## src/rtl/fetch_unit_if.sv

```systemverilog
// fetch_unit_if: instruction-memory request/response bus between the IF stage and imem
interface fetch_unit_if #(
   parameter int WORD_SIZE = 16
);
   logic                 i_readM;
   logic [WORD_SIZE-1:0] i_address;
   logic [WORD_SIZE-1:0] i_data;
   logic                 i_ready;
   modport master(output i_readM, i_address, input i_data, i_ready);
   modport slave(input i_readM, i_address, output i_data, i_ready);
endinterface

```

## src/rtl/fetch_unit.sv

```systemverilog
// fetch_unit: IF stage with PC register, direct-mapped BTB and imem handshake; BTB_2BIT_COUNTER_EN adds 2-bit counters
module fetch_unit #(
   parameter int                   WORD_SIZE    = 16,
   parameter int                   BTB_IDX_BITS = 3,
   parameter logic [WORD_SIZE-1:0] RESET_PC     = 16'h0000,
   parameter logic [WORD_SIZE-1:0] NOP_INST     = 16'hF01C
) (
   input  logic                 Clk,
   input  logic                 Reset_N,
   fetch_unit_if.master         imem,
   input  logic                 stall,
   input  logic                 redirect,
   input  logic [WORD_SIZE-1:0] redirectPC,
   input  logic                 btbUpdate,
   input  logic [WORD_SIZE-1:0] btbUpdatePC,
   input  logic [WORD_SIZE-1:0] btbUpdateTarget,
   input  logic                 btbUpdateTaken,
   output logic                 latchWrite,
   output logic [WORD_SIZE-1:0] outPC,
   output logic [WORD_SIZE-1:0] outInst,
   output logic [WORD_SIZE-1:0] outPred,
   output logic [WORD_SIZE-1:0] outTarget
);
   localparam int ENTRIES = 1 << BTB_IDX_BITS;
   localparam int TAG_W   = WORD_SIZE - BTB_IDX_BITS;

   typedef enum logic {FETCH, FLUSH} state_t;

   state_t               state_q, state_d;
   logic [WORD_SIZE-1:0] pc_q, pc_d;
   logic [ENTRIES-1:0]   valid_q, valid_d;
   logic [TAG_W-1:0]     tag_q [ENTRIES];
   logic [TAG_W-1:0]     tag_d [ENTRIES];
   logic [WORD_SIZE-1:0] target_q [ENTRIES];
   logic [WORD_SIZE-1:0] target_d [ENTRIES];
`ifdef BTB_2BIT_COUNTER_EN
   logic [1:0]           cnt_q [ENTRIES];
   logic [1:0]           cnt_d [ENTRIES];
`endif

   logic [BTB_IDX_BITS-1:0] idx, upd_idx;
   logic                    hit, taken, upd_hit;
   logic [WORD_SIZE-1:0]    pc_inc, pred;

   assign idx     = pc_q[BTB_IDX_BITS-1:0];
   assign hit     = valid_q[idx] && tag_q[idx] == pc_q[WORD_SIZE-1:BTB_IDX_BITS];
`ifdef BTB_2BIT_COUNTER_EN
   assign taken   = hit && cnt_q[idx][1];
`else
   assign taken   = hit;
`endif
   assign pc_inc  = pc_q + WORD_SIZE'(1);
   assign pred    = taken ? target_q[idx] : pc_inc;
   assign upd_idx = btbUpdatePC[BTB_IDX_BITS-1:0];
   assign upd_hit = valid_q[upd_idx] && tag_q[upd_idx] == btbUpdatePC[WORD_SIZE-1:BTB_IDX_BITS];

   // Next-state, next-PC and IF/ID outputs; redirect beats stall beats accept, all gated by reset
   always_comb begin
      state_d        = state_q;
      pc_d           = pc_q;
      latchWrite     = 1'b0;
      outInst        = NOP_INST;
      outPC          = '0;
      outPred        = '0;
      outTarget      = '0;
      imem.i_readM   = Reset_N && state_q == FETCH;
      imem.i_address = pc_q;
      if (Reset_N) begin
         if (redirect) begin
            pc_d       = redirectPC;
            state_d    = FLUSH;
            latchWrite = 1'b1;
         end else if (state_q == FLUSH) begin
            state_d = FETCH;
         end else if (imem.i_ready && !stall) begin
            pc_d       = pred;
            latchWrite = 1'b1;
            outInst    = imem.i_data;
            outPC      = pc_inc;
            outPred    = pred;
            outTarget  = hit ? target_q[idx] : '0;
         end
      end
   end

   // BTB training from EX-resolved branches
   always_comb begin
      valid_d  = valid_q;
      tag_d    = tag_q;
      target_d = target_q;
`ifdef BTB_2BIT_COUNTER_EN
      cnt_d    = cnt_q;
      if (btbUpdate && upd_hit) begin
         cnt_d[upd_idx] = btbUpdateTaken ? (cnt_q[upd_idx] == 2'b11 ? 2'b11 : cnt_q[upd_idx] + 2'b01)
                                         : (cnt_q[upd_idx] == 2'b00 ? 2'b00 : cnt_q[upd_idx] - 2'b01);
         if (btbUpdateTaken) target_d[upd_idx] = btbUpdateTarget;
      end else if (btbUpdate && btbUpdateTaken) begin
         valid_d[upd_idx]  = 1'b1;
         tag_d[upd_idx]    = btbUpdatePC[WORD_SIZE-1:BTB_IDX_BITS];
         target_d[upd_idx] = btbUpdateTarget;
         cnt_d[upd_idx]    = 2'b10;
      end
`else
      if (btbUpdate && btbUpdateTaken) begin
         valid_d[upd_idx]  = 1'b1;
         tag_d[upd_idx]    = btbUpdatePC[WORD_SIZE-1:BTB_IDX_BITS];
         target_d[upd_idx] = btbUpdateTarget;
      end else if (btbUpdate && upd_hit) begin
         valid_d[upd_idx] = 1'b0;
      end
`endif
   end

   // State, PC and BTB registers
   always_ff @(posedge Clk or negedge Reset_N) begin
      if (!Reset_N) begin
         state_q <= FETCH;
         pc_q    <= RESET_PC;
         valid_q <= '0;
         for (int i = 0; i < ENTRIES; i++) begin
            tag_q[i]    <= '0;
            target_q[i] <= '0;
`ifdef BTB_2BIT_COUNTER_EN
            cnt_q[i]    <= 2'b01;
`endif
         end
      end else begin
         state_q  <= state_d;
         pc_q     <= pc_d;
         valid_q  <= valid_d;
         tag_q    <= tag_d;
         target_q <= target_d;
`ifdef BTB_2BIT_COUNTER_EN
         cnt_q    <= cnt_d;
`endif
      end
   end
endmodule

```

## src/flat_wrapper.sv

```systemverilog
// flat-port wrapper written by rule: the top's interface ports become plain ports
module fetch_unit_flat 
#(
   parameter int                   WORD_SIZE    = 16,
   parameter int                   BTB_IDX_BITS = 3,
   parameter logic [WORD_SIZE-1:0] RESET_PC     = 16'h0000,
   parameter logic [WORD_SIZE-1:0] NOP_INST     = 16'hF01C
)
  (Clk, Reset_N, stall, redirect, redirectPC, btbUpdate, btbUpdatePC, btbUpdateTarget, btbUpdateTaken, latchWrite, outPC, outInst, outPred, outTarget, imem_i_readM, imem_i_address, imem_i_data, imem_i_ready);
  fetch_unit_if #(.WORD_SIZE(WORD_SIZE)) imem_i ();
  input  logic Clk;
  input  logic Reset_N;
  input  logic stall;
  input  logic redirect;
  input  logic [WORD_SIZE-1:0] redirectPC;
  input  logic btbUpdate;
  input  logic [WORD_SIZE-1:0] btbUpdatePC;
  input  logic [WORD_SIZE-1:0] btbUpdateTarget;
  input  logic btbUpdateTaken;
  output logic latchWrite;
  output logic [WORD_SIZE-1:0] outPC;
  output logic [WORD_SIZE-1:0] outInst;
  output logic [WORD_SIZE-1:0] outPred;
  output logic [WORD_SIZE-1:0] outTarget;
  output wire logic [$bits(imem_i.i_readM)-1:0] imem_i_readM;
  output wire logic [$bits(imem_i.i_address)-1:0] imem_i_address;
  input wire logic [$bits(imem_i.i_data)-1:0] imem_i_data;
  input wire logic [$bits(imem_i.i_ready)-1:0] imem_i_ready;
  assign imem_i_readM = imem_i.i_readM;
  assign imem_i_address = imem_i.i_address;
  assign imem_i.i_data = imem_i_data;
  assign imem_i.i_ready = imem_i_ready;
  fetch_unit #(.WORD_SIZE(WORD_SIZE), .BTB_IDX_BITS(BTB_IDX_BITS), .RESET_PC(RESET_PC), .NOP_INST(NOP_INST)) u_core (.Clk(Clk), .Reset_N(Reset_N), .imem(imem_i), .stall(stall), .redirect(redirect), .redirectPC(redirectPC), .btbUpdate(btbUpdate), .btbUpdatePC(btbUpdatePC), .btbUpdateTarget(btbUpdateTarget), .btbUpdateTaken(btbUpdateTaken), .latchWrite(latchWrite), .outPC(outPC), .outInst(outInst), .outPred(outPred), .outTarget(outTarget));
endmodule
```

## config.mk

```make
export PLATFORM = ihp-sg13g2
export DESIGN_NAME = fetch_unit_flat
export DESIGN_NICKNAME = d
export VERILOG_FILES = /design/src/rtl/fetch_unit_if.sv /design/src/rtl/fetch_unit.sv /design/src/flat_wrapper.sv
export SDC_FILE = /design/constraint.sdc
export NUM_CORES = 1
export LEC_CHECK = 0
export BUFFER_PORTS_ARGS = -buffer_cell sg13g2_buf_4
export CORE_ASPECT_RATIO = 0.8
export CORE_MARGIN = 22
export CORE_UTILIZATION = 43
export CTS_CLUSTER_DIAMETER = 60
export DETAILED_ROUTE_END_ITERATION = 12
export PLACE_DENSITY = 0.58
export SYNTH_ARGS = -nofsm -noshare
export SYNTH_HDL_FRONTEND = slang
export SYNTH_SLANG_ARGS = --single-unit
export TNS_END_PERCENT = 30
```

## constraint.sdc

```tcl
create_clock -name Clk -period 2.3 [get_ports Clk]
set_clock_uncertainty 0.1 [all_clocks]
set_input_delay 0.23 -clock Clk [delete_from_list [all_inputs] [get_ports Clk]]
set_output_delay 0.23 -clock Clk [all_outputs]
set_load 0.005 [all_outputs]
```

## ihp-sg13g2_excerpts/config.mk

```make
# From ihp-sg13g2/config.mk (excerpt)
# The design's config.mk overrides what is set with ?=.
export DONT_USE_CELLS += \
sg13g2_lgcp_1 \
sg13g2_sighold \
sg13g2_slgcp_1 \
sg13g2_dfrbp_2
export IO_PLACER_V ?= Metal2
export IO_PLACER_H ?= Metal3
export CORE_MARGIN ?= 17.5
export PLACE_DENSITY ?= 0.65
export MIN_ROUTING_LAYER    ?= Metal2
export MAX_ROUTING_LAYER    ?= Metal5
```

## ihp-sg13g2_excerpts/tech.lef

```lef
# From ihp-sg13g2/lef/sg13g2_tech.lef (excerpt)
LAYER Metal1
  TYPE ROUTING ;
  DIRECTION HORIZONTAL ;
  PITCH 0.42 ;
  WIDTH 0.16 ;
END Metal1
LAYER Metal2
  TYPE ROUTING ;
  DIRECTION VERTICAL ;
  PITCH 0.48 ;
  WIDTH 0.20 ;
END Metal2
LAYER Metal3
  TYPE ROUTING ;
  DIRECTION HORIZONTAL ;
  PITCH 0.42 ;
  WIDTH 0.20 ;
END Metal3
LAYER Metal4
  TYPE ROUTING ;
  DIRECTION VERTICAL ;
  PITCH 0.48 ;
  WIDTH 0.20 ;
END Metal4
LAYER Metal5
  TYPE ROUTING ;
  DIRECTION HORIZONTAL ;
  PITCH 0.42 ;
  WIDTH 0.20 ;
END Metal5
# From ihp-sg13g2/lef/sg13g2_stdcell.lef (excerpt)
SITE CoreSite
  CLASS CORE ;
  SIZE 0.48 BY 3.78 ;
END CoreSite
```

## ihp-sg13g2_excerpts/setRC.tcl

```tcl
# From ihp-sg13g2/setRC.tcl (excerpt)
# Resistance in kohm and capacitance in pF, per um of wire. Final timing uses extracted values instead.
set_layer_rc -layer Metal2 -resistance 2.53519E-03 -capacitance 1.69121E-04
set_layer_rc -layer Metal3 -resistance 1.54329E-03 -capacitance 1.82832E-04
set_layer_rc -layer Metal4 -resistance 6.31424E-04 -capacitance 1.66454E-04
set_layer_rc -layer Metal5 -resistance 6.84051E-04 -capacitance 8.57431E-05
set_wire_rc -signal -resistance 2.07259E-03 -capacitance 1.73072E-04
set_wire_rc -clock -resistance 2.48603E-03 -capacitance 1.44812E-04
```

## ihp-sg13g2_excerpts/cells.lib

```liberty
/* An excerpt, not the whole library; the values are those that the flow read. Cells: for some kinds
   of gate, the type with the most instances after synthesis (run 1). It also covers part of the
   worst setup path after synthesis (run 1). Some of that path's arcs have their delay table, in
   full. Everything else is left out. */
/* ihp-sg13g2/lib/sg13g2_stdcell_typ_1p20V_25C.lib */
library (sg13g2_stdcell_typ_1p20V_25C) {
  delay_model : table_lookup;
  capacitive_load_unit (1,pf);
  leakage_power_unit : "1pW";
  time_unit : "1ns";
  voltage_unit : "1V";
  input_threshold_pct_fall : 50;
  input_threshold_pct_rise : 50;
  nom_temperature : 25;
  nom_voltage : 1.2;
  output_threshold_pct_fall : 50;
  output_threshold_pct_rise : 50;
  slew_lower_threshold_pct_fall : 20;
  slew_lower_threshold_pct_rise : 20;
  slew_upper_threshold_pct_fall : 80;
  slew_upper_threshold_pct_rise : 80;
  operating_conditions (sg13g2_stdcell_typ_1p20V_25C) {
    process : 1;
    temperature : 25;
    voltage : 1.2;
  }
  lu_table_template (TIMING_DELAY_7x7ds1) {
    variable_1 : input_net_transition;
    variable_2 : total_output_net_capacitance;
  }
  cell (sg13g2_buf_1) {
    area : 7.2576;
    cell_leakage_power : 110.317;
    pin (X) {
      direction : "output";
      function : "A";
      max_capacitance : 0.3;
    }
    pin (A) {
      direction : "input";
      capacitance : 0.00226339;
    }
  }
  cell (sg13g2_dfrbpq_1) {
    area : 48.9888;
    cell_leakage_power : 510.516;
    pin (Q) {
      direction : "output";
      function : "IQ";
      max_capacitance : 0.3;
    }
    pin (CLK) {
      direction : "input";
      capacitance : 0.00276968;
    }
    pin (D) {
      direction : "input";
      capacitance : 0.00141962;
    }
    pin (RESET_B) {
      direction : "input";
      capacitance : 0.00508666;
    }
    ff (IQ,IQN) {
      clear : "RESET_B'";
      clocked_on : "CLK";
      next_state : "D";
    }
  }
  cell (sg13g2_mux2_1) {
    area : 18.144;
    cell_leakage_power : 246.339;
    pin (X) {
      direction : "output";
      function : "(!S*A0)+(S*A1)";
      max_capacitance : 0.3;
      timing () {
        related_pin : "A1";
        timing_sense : positive_unate;
        timing_type : combinational;
        cell_fall (TIMING_DELAY_7x7ds1) {
          index_1 ("0.0186, 0.0966, 0.174, 0.3294, 0.6408, 1.263, 2.5074");
          index_2 ("0.001, 0.0234, 0.039, 0.0648, 0.108, 0.18, 0.3");
          values ( \
            "0.0969935, 0.171768, 0.209285, 0.267736, 0.364094, 0.52397, 0.790293", \
            "0.128675, 0.204437, 0.242149, 0.300674, 0.397011, 0.557194, 0.823168", \
            "0.152699, 0.230586, 0.268573, 0.327502, 0.423945, 0.58401, 0.850178", \
            "0.188545, 0.271794, 0.310339, 0.370033, 0.467021, 0.627078, 0.893433", \
            "0.239042, 0.332715, 0.372456, 0.432614, 0.529993, 0.690466, 0.957403", \
            "0.306832, 0.41617, 0.459313, 0.521213, 0.618894, 0.779639, 1.04617", \
            "0.400154, 0.532625, 0.581955, 0.649399, 0.748703, 0.910653, 1.17651" \
          );
        }
      }
    }
    pin (A0) {
      direction : "input";
      capacitance : 0.00278055;
    }
    pin (A1) {
      direction : "input";
      capacitance : 0.00288461;
    }
    pin (S) {
      direction : "input";
      capacitance : 0.00505031;
    }
  }
  cell (sg13g2_nor2_1) {
    area : 7.2576;
    cell_leakage_power : 82.9235;
    pin (Y) {
      direction : "output";
      function : "!(A+B)";
      max_capacitance : 0.3;
    }
    pin (A) {
      direction : "input";
      capacitance : 0.00304068;
    }
    pin (B) {
      direction : "input";
      capacitance : 0.00291906;
    }
  }
  cell (sg13g2_or4_1) {
    area : 14.5152;
    pin (X) {
      direction : "output";
      function : "(A+B+C+D)";
      max_capacitance : 0.3;
      timing () {
        related_pin : "A";
        timing_sense : positive_unate;
        timing_type : combinational;
        cell_fall (TIMING_DELAY_7x7ds1) {
          index_1 ("0.0186, 0.0966, 0.174, 0.3294, 0.6408, 1.263, 2.5074");
          index_2 ("0.001, 0.0234, 0.039, 0.0648, 0.108, 0.18, 0.3");
          values ( \
            "0.186325, 0.273292, 0.314355, 0.376627, 0.47518, 0.635858, 0.90263", \
            "0.21251, 0.299456, 0.341238, 0.403, 0.501472, 0.662333, 0.928837", \
            "0.231399, 0.318971, 0.360401, 0.422785, 0.520952, 0.681753, 0.948369", \
            "0.259576, 0.349301, 0.391453, 0.454151, 0.552887, 0.713769, 0.980452", \
            "0.297874, 0.392412, 0.436033, 0.500334, 0.599201, 0.760749, 1.0277", \
            "0.342544, 0.448359, 0.494647, 0.560988, 0.661532, 0.823234, 1.09098", \
            "0.390952, 0.517973, 0.570618, 0.642783, 0.748923, 0.912335, 1.18113" \
          );
        }
      }
    }
    pin (A) {
      direction : "input";
      capacitance : 0.00258785;
    }
    pin (B) {
      direction : "input";
      capacitance : 0.00249715;
    }
    pin (C) {
      direction : "input";
      capacitance : 0.00246439;
    }
    pin (D) {
      direction : "input";
      capacitance : 0.00238229;
    }
  }
}
```

## Word level (Yosys, flattened, before mapping)

Cells that the tools add are included.

| operators by class | value |
|---|---|
| $add $sub $neg | 1 |
| equal/unequal tests | 3 |
| reductions and logical operators | 12 |
| magnitude comparators | 6 |
| bitwise gates (word level) | 6 |
| mux-type cells | 49 |

Operator list:

| cell | count |
|---|---|
| two-way mux 16 bit | 24 |
| bitwise mux 128 bit | 1 |
| bitwise mux 104 bit | 1 |
| binary-select mux 13 bit (select 3 bit) | 2 |
| two-way mux 13 bit | 5 |
| binary-select mux 16 bit (select 3 bit) | 1 |
| demux 16 bit (select 3 bit) | 1 |
| demux 13 bit (select 3 bit) | 1 |
| == test 13 bit | 2 |
| adder 16 x 1 -> 16 bit, second input constant | 1 |
| two-way mux 8 bit | 2 |
| bitwise AND 8 bit | 1 |
| >= comparator 4 bit, second input constant | 2 |
| logical AND 1 bit | 8 |
| < comparator 3 x 4 -> 1 bit, second input constant | 2 |
| two-way mux 1 bit | 8 |
| inverter 3 -> 4 bit | 2 |
| inverter 8 bit | 1 |
| OR 8 bit | 1 |
| binary-select mux 1 bit (select 3 bit) | 2 |
| < comparator 4 x 1 -> 1 bit, second input constant | 1 |
| nonzero test 2 bit | 2 |
| demux 1 bit (select 3 bit) | 1 |
| >= comparator 3 x 1 -> 1 bit, second input constant | 1 |
| 4 further kinds | 4 |

| storage, ports and cells | value |
|---|---|
| bits in registers | 257 |
| output and inout bits | 82 |
| input bits | 71 |
| logic and storage cells | 96 |

## Longest topological paths before layout

Gate-level depths: netlist (run 1).

| logic depth | value |
|---|---|
| depth in word-level cells | 11 |
| gate-level depth with buffers | 12 |

## Least setup slack after synthesis (run 1)

No wires, ideal clock.

| path | value |
|---|---|
| path kind | register -> output |
| start | register u_core.pc_q[0] (netlist: u_core.imem.i_address[0]) |
| end | output port outPred[0] |
| stages on the path, launching flop included | 12 |
| data required time | 1.970 ns |
| path slack | 0.476 ns |
| data arrival time | 1.494 ns |
| cells stage by stage | dfrbpq_1 -> buf_16 -> buf_16 -> mux4_1 -> mux2_1 -> xnor2_1 -> nand2_2 -> or4_1 -> buf_4 -> buf_16 -> o21ai_1 -> and3_1 |

| between the ends | value |
|---|---|
| cells in the longest elaborated chain, start to end | 11 |
| elaborated cells on any way between the ends | 17 |

RTL lines:

| item | line | RTL |
|---|---|---|
| from (decl) | fetch_unit.sv:30 | `logic [WORD_SIZE-1:0] pc_q, pc_d;` |
| from (signal assigned) | fetch_unit.sv:129 | `pc_q <= pc_d;` |
| inverter 3 -> 4 bit (not written as such) | fetch_unit.sv:46, fetch_unit.sv:53 |  |
| binary-select mux 13 bit (select 3 bit) | fetch_unit.sv:46 | `assign hit = valid_q[idx] && tag_q[idx] == pc_q[WORD_SIZE-1:BTB_IDX_BITS];` |
| two-way mux 13 bit (not written as such) (2 in a row) | fetch_unit.sv:46 |  |
| == test 13 bit | fetch_unit.sv:46 |  |
| logical AND 1 bit | fetch_unit.sv:46 |  |
| two-way mux 16 bit * | fetch_unit.sv:53 | `assign pred = taken ? target_q[idx] : pc_inc;` |
| two-way mux 16 bit * | fetch_unit.sv:75 | `end else if (imem.i_ready && !stall) begin` |
| two-way mux 16 bit * | fetch_unit.sv:73 | `end else if (state_q == FLUSH) begin` |
| two-way mux 16 bit * | fetch_unit.sv:69 | `if (redirect) begin` |
| two-way mux 16 bit * | fetch_unit.sv:68 | `if (Reset_N) begin` |
| to (decl) | flat_wrapper.sv:23 | `output logic [WORD_SIZE-1:0] outPred;` |

Every way passes the cells marked *; elsewhere a longest branch is shown, timed or not. The select of a mux whose other input is x is not followed.

## Final worst setup path (run 1)

| path | value |
|---|---|
| start | register u_core.pc_q[0] (netlist: u_core.imem.i_address[0]) |
| end | output port outPred[12] |

The elaborated chain is that of the path after synthesis.

## Cells and area after synthesis (run 1), for the excerpt's cell types

Instances and area:

| cell type | count | area (sq um) |
|---|---|---|
| mux2_1 | 273 | 4,953.3 |
| dfrbpq_1 | 257 | 12,590.1 |
| buf_1 | 61 | 442.7 |
| nor2_1 | 58 | 420.9 |
| or4_1 | 1 | 14.5 |
| other types (32) | 478 | 7,304.2 |
| all cells | 1,128 | 25,725.8 |

## Worst setup path after synthesis (run 1), arc by arc

No wires, ideal clock.

| launch | value |
|---|---|
| path kind | register -> output |
| launch clock arrival | 0.0000 ns |

Arcs:

| cell type | timing arc | edge in and out | input slew (ns) | output load (pF) | arc delay (ns) |
|---|---|---|---|---|---|
| dfrbpq_1 | CLK->Q | rise->rise | 0.0000 | 0.0223 | 0.2094 |
| buf_16 | A->X | rise->rise | 0.0990 | 0.1012 | 0.1146 |
| buf_16 | A->X | rise->rise | 0.0419 | 0.0983 | 0.0866 |
| mux4_1 | S0->X | rise->fall | 0.0390 | 0.0028 | 0.2118 |
| mux2_1 | A1->X | fall->fall | 0.0380 | 0.0051 | 0.1185 |
| xnor2_1 | B->Y | fall->rise | 0.0414 | 0.0060 | 0.0853 |
| nand2_2 | B->Y | rise->fall | 0.0850 | 0.0114 | 0.0790 |
| or4_1 | A->X | fall->fall | 0.0560 | 0.0036 | 0.2088 |
| buf_4 | A->X | fall->fall | 0.0439 | 0.0357 | 0.0987 |
| buf_16 | A->X | fall->fall | 0.0423 | 0.0315 | 0.0798 |
| o21ai_1 | A2->Y | fall->rise | 0.0227 | 0.0026 | 0.0710 |
| and3_1 | B->X | rise->rise | 0.0639 | 0.0050 | 0.1305 |

| end of the path | value |
|---|---|
| data arrival time | 1.4940 ns |
| data required time | 1.9700 ns |
| path slack | 0.4760 ns |

==> results of run 1 <==
logic make-up (layout without fill, tap and decap cells):
logic type	Yosys count	count (layout)	share of synthesized area, %
compound gates	78	78	3.02
xor+xnor	34	34	1.92
buf+inv	136	467	6.48
flops	257	257	48.9
mux	343	343	29.6
simple gates	280	280	10.0
per-layer routing:
layer   up-vias  global-route usage (%)
Metal5        -                  0.0487
Metal4        4                   0.159
Metal3      162                    17.7
Metal2     4794                    18.7
Metal1     5005                       -
state kept, by name, indices dropped and copies added, names as in the netlist:
register	count
u_core.state_q	1
u_core.valid_q	8
u_core.tag_q	104
u_core.target_q	128
u_core.imem.i_address	16
worst max-delay path, cell delays in order, from the launching register on:
cell	delay [ns]
dfrbpq_2	0.23
buf_16	0.11
buf_16	0.08
buf_16	0.07
mux2_1	0.14
nor2_2	0.04
nor4_2	0.16
xnor2_1	0.13
buf_2	0.11
nand4_1	0.14
buf_4	0.13
buf_4	0.10
o21ai_1	0.13
nand2_1	0.12
buf_4	0.10
placed cells by master (no fill, tap or decap), types with 28 or more instances in the layout:
cell type	count
a21oi_1	28
buf_1	148
buf_16	49
buf_2	40
buf_4	160
buf_8	36
dfrbpq_1	254
mux2_1	271
mux4_1	70
nand2_1	40
nand3_1	40
nor2_1	55
worst max path at each step:
stage | depth (start not counted) | endpoint | slack, ns
2_1_floorplan | 11 | outPred[0] | 0.48
3_3_place_gp | 12 | outTarget[12] | 0.11
3_5_place_dp | 11 | outTarget[12] | 0.03
4_1_cts | 12 | outPred[12] | -0.12
5_1_grt | 14 | outPred[2] | -0.28
6_report | 14 | outPred[12] | -0.12
power by group:
group / switching, mW / internal [mW]
Clock: 1.49 / 3.02
Combinational: 0.971 / 1.51
Sequential: 0.475 / 7.31
Total: 2.94 / 11.8
final cells by class:
class                      instances  area, sq um  share of cell area [%]
clock buffer                      52         2160                    6.90
sequential                       257        12600                    40.2
multi-input combinational        735        11600                    36.9
inverter                          11         61.7                   0.197
timing repair buffer             392         4850                    15.5
clock inverter                    12         99.8                   0.319
timing repair:
item,in CTS,in global routing
pin swaps,23,31
gates resized for setup,59,27
hold buffers,1,10
setup endpoints to repair,36,39
setup buffers,29,17
hold endpoints to repair,3,31
metrics by stage:
stage	cells	utilization, %	TNS (ns)
global route	1459	53.2	-8.81
floorplan	1128	-	0
global placement	1344	47.6	0
CTS	1438	52.5	-3.45
detailed placement	1344	47.6	0
finish	1459	53.2	-2.69
==> impl_results.md, run 1 <==
* Worst hold path startpoint: btbUpdateTarget[0]
* Final Cycle Share at 105%
* P_leak at 2000 nW
* Setup-failing EPs final at 33
* Largest driver fanout on the critical path at 8
* Worst ir drop on vdd at 6.08 mV
* Die area at ~0.083 sq mm
* Die H at 263 microns
* Worst hold-check path type: in2reg
* Largest net degree at the start of global routing at 9
* Placement Cell Area at 0.0280 sq mm
* Site row count at 57
* Antenna violation net count after detailed routing at 0
* First-pass GRT wire length at about 87000 microns
* Slew at the pin closest to its max-slew limit at 0.484 ns
* Vias in the first global route at 11181
* Placer congestion estimate at 0.618
* Area growth syn-to-layout at 21.8%
* Total inserted antenna cells at 0
* Maximum clock frequency at 413 MHz
* Min cycle time layout at 2.42 ns
* Post-synth top area cell: dfrbpq_1
* Number of max-fanout violations in the final report at 0
* Result of the run: complete, but fails checks
* Yosys warnings at 1
* Post-Route Hold Slack at 0.0427 ns
* Number of I/O port buffers at 152
* DIE WIDTH at 317 microns
* Slew Limit Headroom at 80.7%
* Aggregate global-route resource usage at 9.16%
* Capture instance of the worst register-to-register path: u_core.imem.i_address[2]
* Metal4 WL post-DR at 1120 microns
* Post-detail-place hpwl at 45200 microns
* Setup slack of the critical path after layout at -0.123 ns
* Number of well taps at 0
* Failing checks: setup timing
* Worst skew pair latency at between 0.3 and 0.4 ns
* Final Hold Viols at 0
* Pre-CTS setup slack at around 0.033 ns
* Setup crit start: u_core.imem.i_address[0]
* Routed len/inst at 40.4 microns
* Drt first-iter violations at 439
* Total routed wirelength at around 59000 microns
* Detail Route Metal3 WL at 31800 microns
* Top-Level Pins at 153
* Netlist Area Pre-Place at 0.0257 sq mm
* Ranking of synthesized cells by instance count: mux2_1 (273), dfrbpq_1 (257), mux4_1 (70)
* CP Data Required Time at 1.97 ns
* CTS tree: built
* Clk slew on worst S/H paths at approximately 0.030 ns
* Buffers from clock root to sink, at most at 3
* Total design power at 14.8 mW
* Total gr overflow at 0
* Depth of the CTS H-tree at 3
* Worst EP arrival at between 2 and 2.5 ns
* Most common flop cell mapped by yosys: dfrbpq_1
* Min-Delay Endpoint: u_core.target_q[64]
* Floorplan core area at between 0.05 and 0.06 sq mm
* Total DRC errors in the routed layout at 0
* # nets final at 1515
* Critical Path Start Type: flip-flop
* Startpoint-to-endpoint class of the critical path: reg2out
* Startpoint of the lowest-slack register-to-register path: u_core.imem.i_address[0]
* Area fraction of the dominant cell type after synthesis at approximately half
* Register-to-Register Setup Slack at -0.01 ns
* Max capacitance violation total at 0
* Top layer reached by signal wires: Metal5
* Finished layout cell area at ~0.031 sq mm
* Kind of end point of the critical path: primary output
* Total clock buffers created by CTS at 47
* Clock tree sinks at 257
* Count of state elements after synthesis at 257
* Sum of routed wire segments on Metal2 at 26000 microns
* Max Slew Vio Count at 0
* DR pass1 iterations at 4
* Ranking of synthesized cells by area: dfrbpq_1 (49%), mux2_1 (19%), mux4_1 (10%)
* Instance count along the most critical hold path at 2
* Fraction of layout instances using a drive strength above 1 at approximately 23%
* Setup repair after global routing missed its margin: true
* Power density relative to cell area at between 400 and 500 mW/mm^2
* Post-synth net total at 1199
* Vias post-DR at about 10000
* Synthesized netlist cell count at 1128
* Most frequent cell after synthesis: mux2_1
* Via density per instance at 6.83
* Mean cell area of the mapped netlist at 22.8 sq um
* Root Driver: buf_8
* Initial core utilization at a little over two fifths
* Worst reg2reg path depth at 15
* Number of inserted filler cells in the final layout at around 3000
* Register area share after synthesis at between 40% and 50%
* Number of distinct standard cells referenced by the synthesized netlist at 37
* Initial antenna violation count at 0
Note: power is estimated with default switching activity, not from simulation.
==> inputs of run 2 (changes only) <==
--- a/config.mk
+++ b/config.mk
@@ -8,10 +8,10 @@
 export BUFFER_PORTS_ARGS = -buffer_cell sg13g2_buf_4
 export CORE_ASPECT_RATIO = 0.8
 export CORE_MARGIN = 22
-export CORE_UTILIZATION = 43
+export CORE_UTILIZATION = 54
 export CTS_CLUSTER_DIAMETER = 60
 export DETAILED_ROUTE_END_ITERATION = 12
-export PLACE_DENSITY = 0.58
+export PLACE_DENSITY = 0.75
 export SYNTH_ARGS = -nofsm -noshare
 export SYNTH_HDL_FRONTEND = slang
 export SYNTH_SLANG_ARGS = --single-unit
==> constraint.sdc (replaced) <==
create_clock -name Clk -period 2.1 [get_ports Clk]
set_clock_uncertainty 0.1 [all_clocks]
set_input_delay 0.21 -clock Clk [delete_from_list [all_inputs] [get_ports Clk]]
set_output_delay 0.21 -clock Clk [all_outputs]
set_load 0.005 [all_outputs]
==> run 2 against run 1 <==
  * The flow still finishes with violations (setup timing)
  * Worst setup slack lost 0.16 ns
  * Wire length is 2.6% lower
  * Critical path depth decreased by 1
  * Global-route usage rose by 1.6 points
  * Total power grew 9.2%
  * Sequential cell count unchanged
  * Sequential share of layout area about the same
  * Final cell count up 0.89%
  * Hold slack lost 0.017 ns
  * Clock-buffer cell count grew 1
  * Register-to-register slack better by 0.03 ns
  * Utilization grew 13 points
==> impl_results.md, run 2 (same netlist as run 1, synthesis figures left out) <==
* Buffers from clock root to sink, at most at 3
* Number of flip-flops under the largest register name at 128
* Cell-by-cell listing of the critical path: buf_8 -> buf_16 -> mux4_1 -> mux2_2 -> xnor2_1 -> nand2_2 -> buf_2 -> nor4_2 -> buf_8 -> buf_16 -> nand3_1 -> nand2_2 -> buf_4
* Number of I/O port buffers at 152
* P_leak at 1270 nW
* Failing checks: setup timing
* Largest net degree at the start of global routing at 9
* Critical Path Start Type: flip-flop
* Initial core utilization at 54.7%
* Setup-failing EPs final at 32
* Max Slew Vio Count at 0
* Root Driver: buf_8
* Fraction of layout instances using a drive strength above 1 at a little under a quarter
* Floorplan core area at 0.0470 sq mm
* Total gr overflow at 0
* Metal4 Resource Use GR at 0.0752%
* Site row count at 51
* Drt first-iter violations at 500
* Area growth syn-to-layout at 21.7%
* Startpoint-to-endpoint class of the critical path: reg2out
* First-pass GRT wire length at 84800 microns
* Post-layout instance count excluding filler cells at 1472
* Number of cells after detailed placement at around 1400
* Slew at the pin closest to its max-slew limit at between 0.5 and 0.6 ns
* Kind of end point of the critical path: primary output
* Endpoint of the most critical setup path: outPred[13]
* Antenna violation net count after detailed routing at 0
* Finished layout cell area at 0.0313 sq mm
* Die area at 0.0689 sq mm
* Cell class contributing the biggest share of worst-path delay: buffers and inverters
* Via density per instance at 6.93
* Routed len/inst at about 39 microns
* Power density relative to cell area at 516 mW/mm^2
* GR Util Metal3 at 19.4%
* Slew Limit Headroom at between 70% and 80%
* Vias post-DR at between 10000 and 15000
* Post-Route Hold Slack at ~0.026 ns
* Global route hottest layer: Metal2
* Total inserted antenna cells at 0
* Total routed wirelength at 57500 microns
* CTS tree: built
* Result of the run: complete, but fails checks
* DIE WIDTH at 288 microns
* Number of well taps at 0
* Setup crit start: u_core.imem.i_address[0]
* Buf/Inv on CP at 6
* Capture instance of the worst register-to-register path: u_core.imem.i_address[13]
* Pre-CTS setup slack at -0.0597 ns
* Total clock buffers created by CTS at 45
* Final Hold Viols at 0
* Total design power at 16.1 mW
* Post-detail-place hpwl at 43800 microns
* Vias in the first global route at 10774
* Maximum clock frequency at 420 MHz
* Startpoint of the lowest-slack register-to-register path: u_core.imem.i_address[0]
* Min cycle time layout at 2.38 ns
* Aggregate global-route resource usage at 10.7%
* Largest register by flop count: u_core.target_q
* Register-to-Register Setup Slack at 0.02 ns
* Total DRC errors in the routed layout at 0
* Number of max-fanout violations in the final report at 0
* Worst skew pair latency at 0.31 ns
* Setup repair after global routing missed its margin: true
* Worst EP arrival at ~2.1 ns
* Max incr delay on CP at 0.24 ns
* Largest driver fanout on the critical path at 8
* Initial antenna violation count at 0
* CP Data Required Time at 1.79 ns
* Worst ir drop on vdd at 9.06 mV
* Placement Cell Area at 0.0283 sq mm
* Top library cells by usage in the layout, fill and taps aside: mux2_1 (269), dfrbpq_1 (254), buf_4 (169)
* Worst reg2reg path depth at 12
* Setup slack of the critical path after layout at -0.280 ns
* Die H at 239 microns
* Crit. path cell count at 13
* Worst hold-check path type: in2async
* Placer congestion estimate at 0.636
* Depth of the CTS H-tree at 3
* Max capacitance violation total at 0
* Top-Level Pins at 153
* Most frequent standard cell in the layout excluding fill and tap cells: mux2_1
* Final Cycle Share at 113%
* Clock tree sinks at about 260
* Clk slew on worst S/H paths at 0.03 ns
* Critical Path Slowest Stage Cell: mux4_1
* # nets final at roughly 1500
* Metal2 demand-to-capacity share in global routing at about a quarter
* DR pass1 iterations at 5
==> run 2: layout make-up <==
class                   count  area (sq um)
flip-flops and latches    257         12600
clock inverters             6          39.9
fillers                  2018         15700
inverters                  11          61.7
clock buffers              53          2190
repair buffers            410          4830
multi-input cells         735         11600
==> run 2: metal layers <==
layer | up-vias | routed length [microns]
Metal1 | 5026 | -
Metal2 | 4922 | 26900
Metal3 | 242 | 29100
Metal4 | 10 | 1350
Metal5 | - | 121
==> run 2: repair_timing <==
item                                   4_1_cts  5_1_grt
endpoints found under the hold margin        8       17
setup endpoints to repair                   40       47
hold buffers                                 5        8
setup buffers                               12       13
resized for setup                           32       31
pin swaps                                   18       17
==> run 2: worst min-delay path by stage <==
stage                        start  slack, ns                  end  depth (start not counted)
2_1_floorplan    u_core.valid_q[0]       0.19    u_core.valid_q[0]                          2
3_3_place_gp   u_core.target_q[87]       0.21  u_core.target_q[87]                          1
3_5_place_dp    u_core.target_q[5]       0.21   u_core.target_q[5]                          1
4_1_cts         btbUpdateTarget[5]     0.0007  u_core.target_q[37]                          2
5_1_grt        btbUpdateTarget[13]     0.0004  u_core.target_q[29]                          2
6_report                   Reset_N       0.03       u_core.state_q                          1
==> run 2: metrics by stage <==
stage,setup TNS [ns],util (%)
after floorplan,0,-
after global placement,-0.0182,60.2
after detailed placement,-0.457,60.2
after CTS,-7.72,65.7
after global routing,-12.33,66.6
final,-7.95,66.6
==> run 2: power by group <==
part           internal (mW)  total [mW]  switching (mW)
Sequential              8.00        8.53           0.530
Clock                   3.32        4.89            1.56
Combinational           1.65        2.73            1.08
==> run 2: worst register-to-register path, stage by stage (launching register included) <==
cell and delay, ns:
dfrbpq_2 0.19, buf_8 0.09, buf_16 0.09, mux4_1 0.24
mux2_2 0.18, xnor2_1 0.12, nand2_2 0.08, or4_1 0.24
buf_8 0.11, buf_2 0.08, o21ai_1 0.14, buf_1 0.10
nand4_1 0.14
==> inputs of run 3 (changes only) <==
--- a/config.mk
+++ b/config.mk
@@ -11,6 +11,7 @@
 export CORE_UTILIZATION = 54
 export CTS_CLUSTER_DIAMETER = 60
 export DETAILED_ROUTE_END_ITERATION = 12
+export MAX_ROUTING_LAYER = Metal4
 export PLACE_DENSITY = 0.75
 export SYNTH_ARGS = -nofsm -noshare
 export SYNTH_HDL_FRONTEND = slang
==> constraint.sdc (replaced) <==
create_clock -name Clk -period 2.1 [get_ports Clk]
set_clock_uncertainty 0.1 [all_clocks]
set_input_delay 0.42 -clock Clk [delete_from_list [all_inputs] [get_ports Clk]]
set_output_delay 0.42 -clock Clk [all_outputs]
set_load 0.005 [all_outputs]
==> run 3 against run 2 <==
  * The run still ends with setup timing unresolved
  * Final area rose by 0.94%
  * Sequential share of layout area fell by 0.38 points
  * Die area did not move
  * Critical path depth did not move
  * Utilization rose by 0.63 points
  * Hold slack improved by 0.19 ns
  * Final cell count rose by 1.1%
  * Combinational power rose by 3%
  * Total power fell by 0.78%
  * Clock-buffer cell count fell by 3
  * Worst setup slack got worse by 0.26 ns
  * Largest power group unchanged
==> impl_results.md, run 3 (same netlist as run 1, synthesis figures left out) <==
* Result of the run: complete, but fails checks
* Failing checks: setup timing
* Depth of the CTS H-tree at 3
* CP Data Required Time at approximately 1.6 ns
* Clock tree sinks at ~260
* Vias post-DR at 10228
* Largest register by flop count: u_core.target_q
* Max capacitance violation total at 0
* Antenna violation net count after detailed routing at 0
* Power density relative to cell area at ~510 mW/mm^2
* Top-Level Pins at 153
* Final Hold Viols at 0
* Most frequent standard cell in the layout excluding fill and tap cells: mux2_1
* Max Slew Vio Count at 0
* Total routed wirelength at 57700 microns
* Initial antenna violation count at 0
* Worst EP arrival at 2.12 ns
* Setup slack of the critical path after layout at -0.535 ns
* Routed len/inst at between 30 and 40 microns
* Via density per instance at slightly below 7
* Floorplan core area at 0.0470 sq mm
* Sum of routed wire segments on Metal2 at 27200 microns
* Top library cells by usage in the layout, fill and taps aside: mux2_1 (271), dfrbpq_1 (254), buf_1 (180)
* DIE WIDTH at roughly 290 microns
* # nets final at 1548
* Detail Route Metal3 WL at 29300 microns
* Min cycle time layout at 2.64 ns
* Total gr overflow at 0
* Worst hold-check path type: reg2reg
* Max incr delay on CP at 0.23 ns
* Largest driver fanout on the critical path at 7
* Startpoint-to-endpoint class of the critical path: reg2out
* Worst ir drop on vdd at 7.66 mV
* Slew at the pin closest to its max-slew limit at 0.354 ns
* P_leak at around 1300 nW
* Fraction of layout instances using a drive strength above 1 at 23.7%
* Finished layout cell area at between 0.03 and 0.04 sq mm
* Placer congestion estimate at 0.800
* Cell-by-cell listing of the critical path: buf_16 -> buf_2 -> mux4_1 -> mux2_1 -> xnor2_1 -> buf_1 -> nand3_1 -> nor4_2 -> nand4_1 -> buf_4 -> buf_1 -> nor2b_1 -> buf_4
* DR pass1 iterations at 4
* Drt first-iter violations at 440
* Number of inserted filler cells in the final layout at 1971
* Critical Path Start Type: flip-flop
* Die area at 0.0689 sq mm
* Initial core utilization at between 50% and 60%
* Vias in the first global route at 11212
* Aggregate global-route resource usage at between 10% and 20%
* Top layer reached by signal wires: Metal4
* Worst skew pair latency at 0.31 ns
* Metal4 WL post-DR at 1310 microns
* Total inserted antenna cells at 0
* Post-detail-place hpwl at 44100 microns
* Site row count at 51
* Setup-failing EPs final at 38
* Final Cycle Share at 125%
* Total design power at 16.0 mW
* Number of I/O port buffers at 152
* Clk slew on worst S/H paths at 0.03 ns
* TNS Setup at -15.37 ns
* Placement Cell Area at 0.0289 sq mm
* Number of hold buffers added after cts at 0
* Slew Limit Headroom at 85.9%
* Number of max-fanout violations in the final report at 0
* Kind of end point of the critical path: primary output
* Largest net degree at the start of global routing at 9
* Number of well taps at 0
* Buffers from clock root to sink, at most at 3
* First-pass GRT wire length at slightly below 90000 microns
* Area growth syn-to-layout at 22.9%
* Root Driver: buf_8
* Setup repair after global routing missed its margin: true
* Critical Path Slowest Stage Cell: dfrbpq_2
* Maximum clock frequency at 379 MHz
* CTS tree: built
* Total DRC errors in the routed layout at 0
* Register-to-Register Setup Slack at about 0.030 ns
* Total clock buffers created by CTS at 43
* Die H at about 240 microns
* Number of flip-flops under the largest register name at around 130
## run 3: path summary, 6_finish.rpt
| check | endpoint | depth (start not counted) | from |
|---|---|---|---|
| min in group asynchronous | u_core.tag_q[51] | 2 | Reset_N |
| min reg2reg | u_core.target_q[9] | 1 | u_core.target_q[9] |
| max reg2reg | u_core.imem.i_address[8] | 14 | u_core.imem.i_address[0] |
| max | outTarget[3] | 13 | u_core.imem.i_address[0] |
| max in group asynchronous | u_core.target_q[12] | 6 | Reset_N |
| min | u_core.target_q[9] | 1 | u_core.target_q[9] |
## run 3: what timing repair did
| action | 4_1_cts | 5_1_grt |
|---|---|---|
| endpoints found under the hold margin | 0 | 0 |
| setup buffers | 5 | 7 |
| pin swaps | 9 | 18 |
| endpoints found under the setup margin | 46 | 52 |
| resized for setup | 54 | 24 |
| cloned | 0 | 0 |
## run 3: stage by stage
step	hold slack, ns	worst slack (ns)	util [%]	std cells
CTS	0.199	-0.465	66.9	1481
global placement	0.208	-0.179	61.4	1420
global route	0.199	-0.663	67.2	1488
floorplan	0.191	0.0859	-	1128
finish	0.215	-0.535	67.2	1488
detailed placement	0.210	-0.196	61.4	1420
## run 3: layer usage
metal   GRT usage, %  up-vias
Metal5             -        -
Metal4         0.125        0
Metal3          19.8      218
Metal2          23.9     4948
Metal1             -     5062
## run 3: final cells by class
class                           instances  area (sq um)  area share (%)
Clock buffer                           50          2070            6.56
Multi-Input combinational cell        735         11600            36.8
Timing Repair Buffer                  429          5220            16.5
Clock inverter                          6          39.9           0.126
Sequential cell                       257         12600            39.8
Inverter                               11          61.7           0.195
## run 3: report_power, final
group | total [mW] | switching, mW | internal [mW]
combinational | 2.82 | 1.09 | 1.72
sequential | 8.53 | 0.527 | 8.00
clock | 4.68 | 1.52 | 3.15
total | 16.0 | 3.15 | 12.9
## run 3: worst max-delay path: cells and delay by family (launching register included)
kind | cells | cell delay, ns
xor+xnor | 1 | 0.10
simple gates | 4 | 0.47
mux | 2 | 0.35
flops | 1 | 0.23
buf+inv | 6 | 0.65
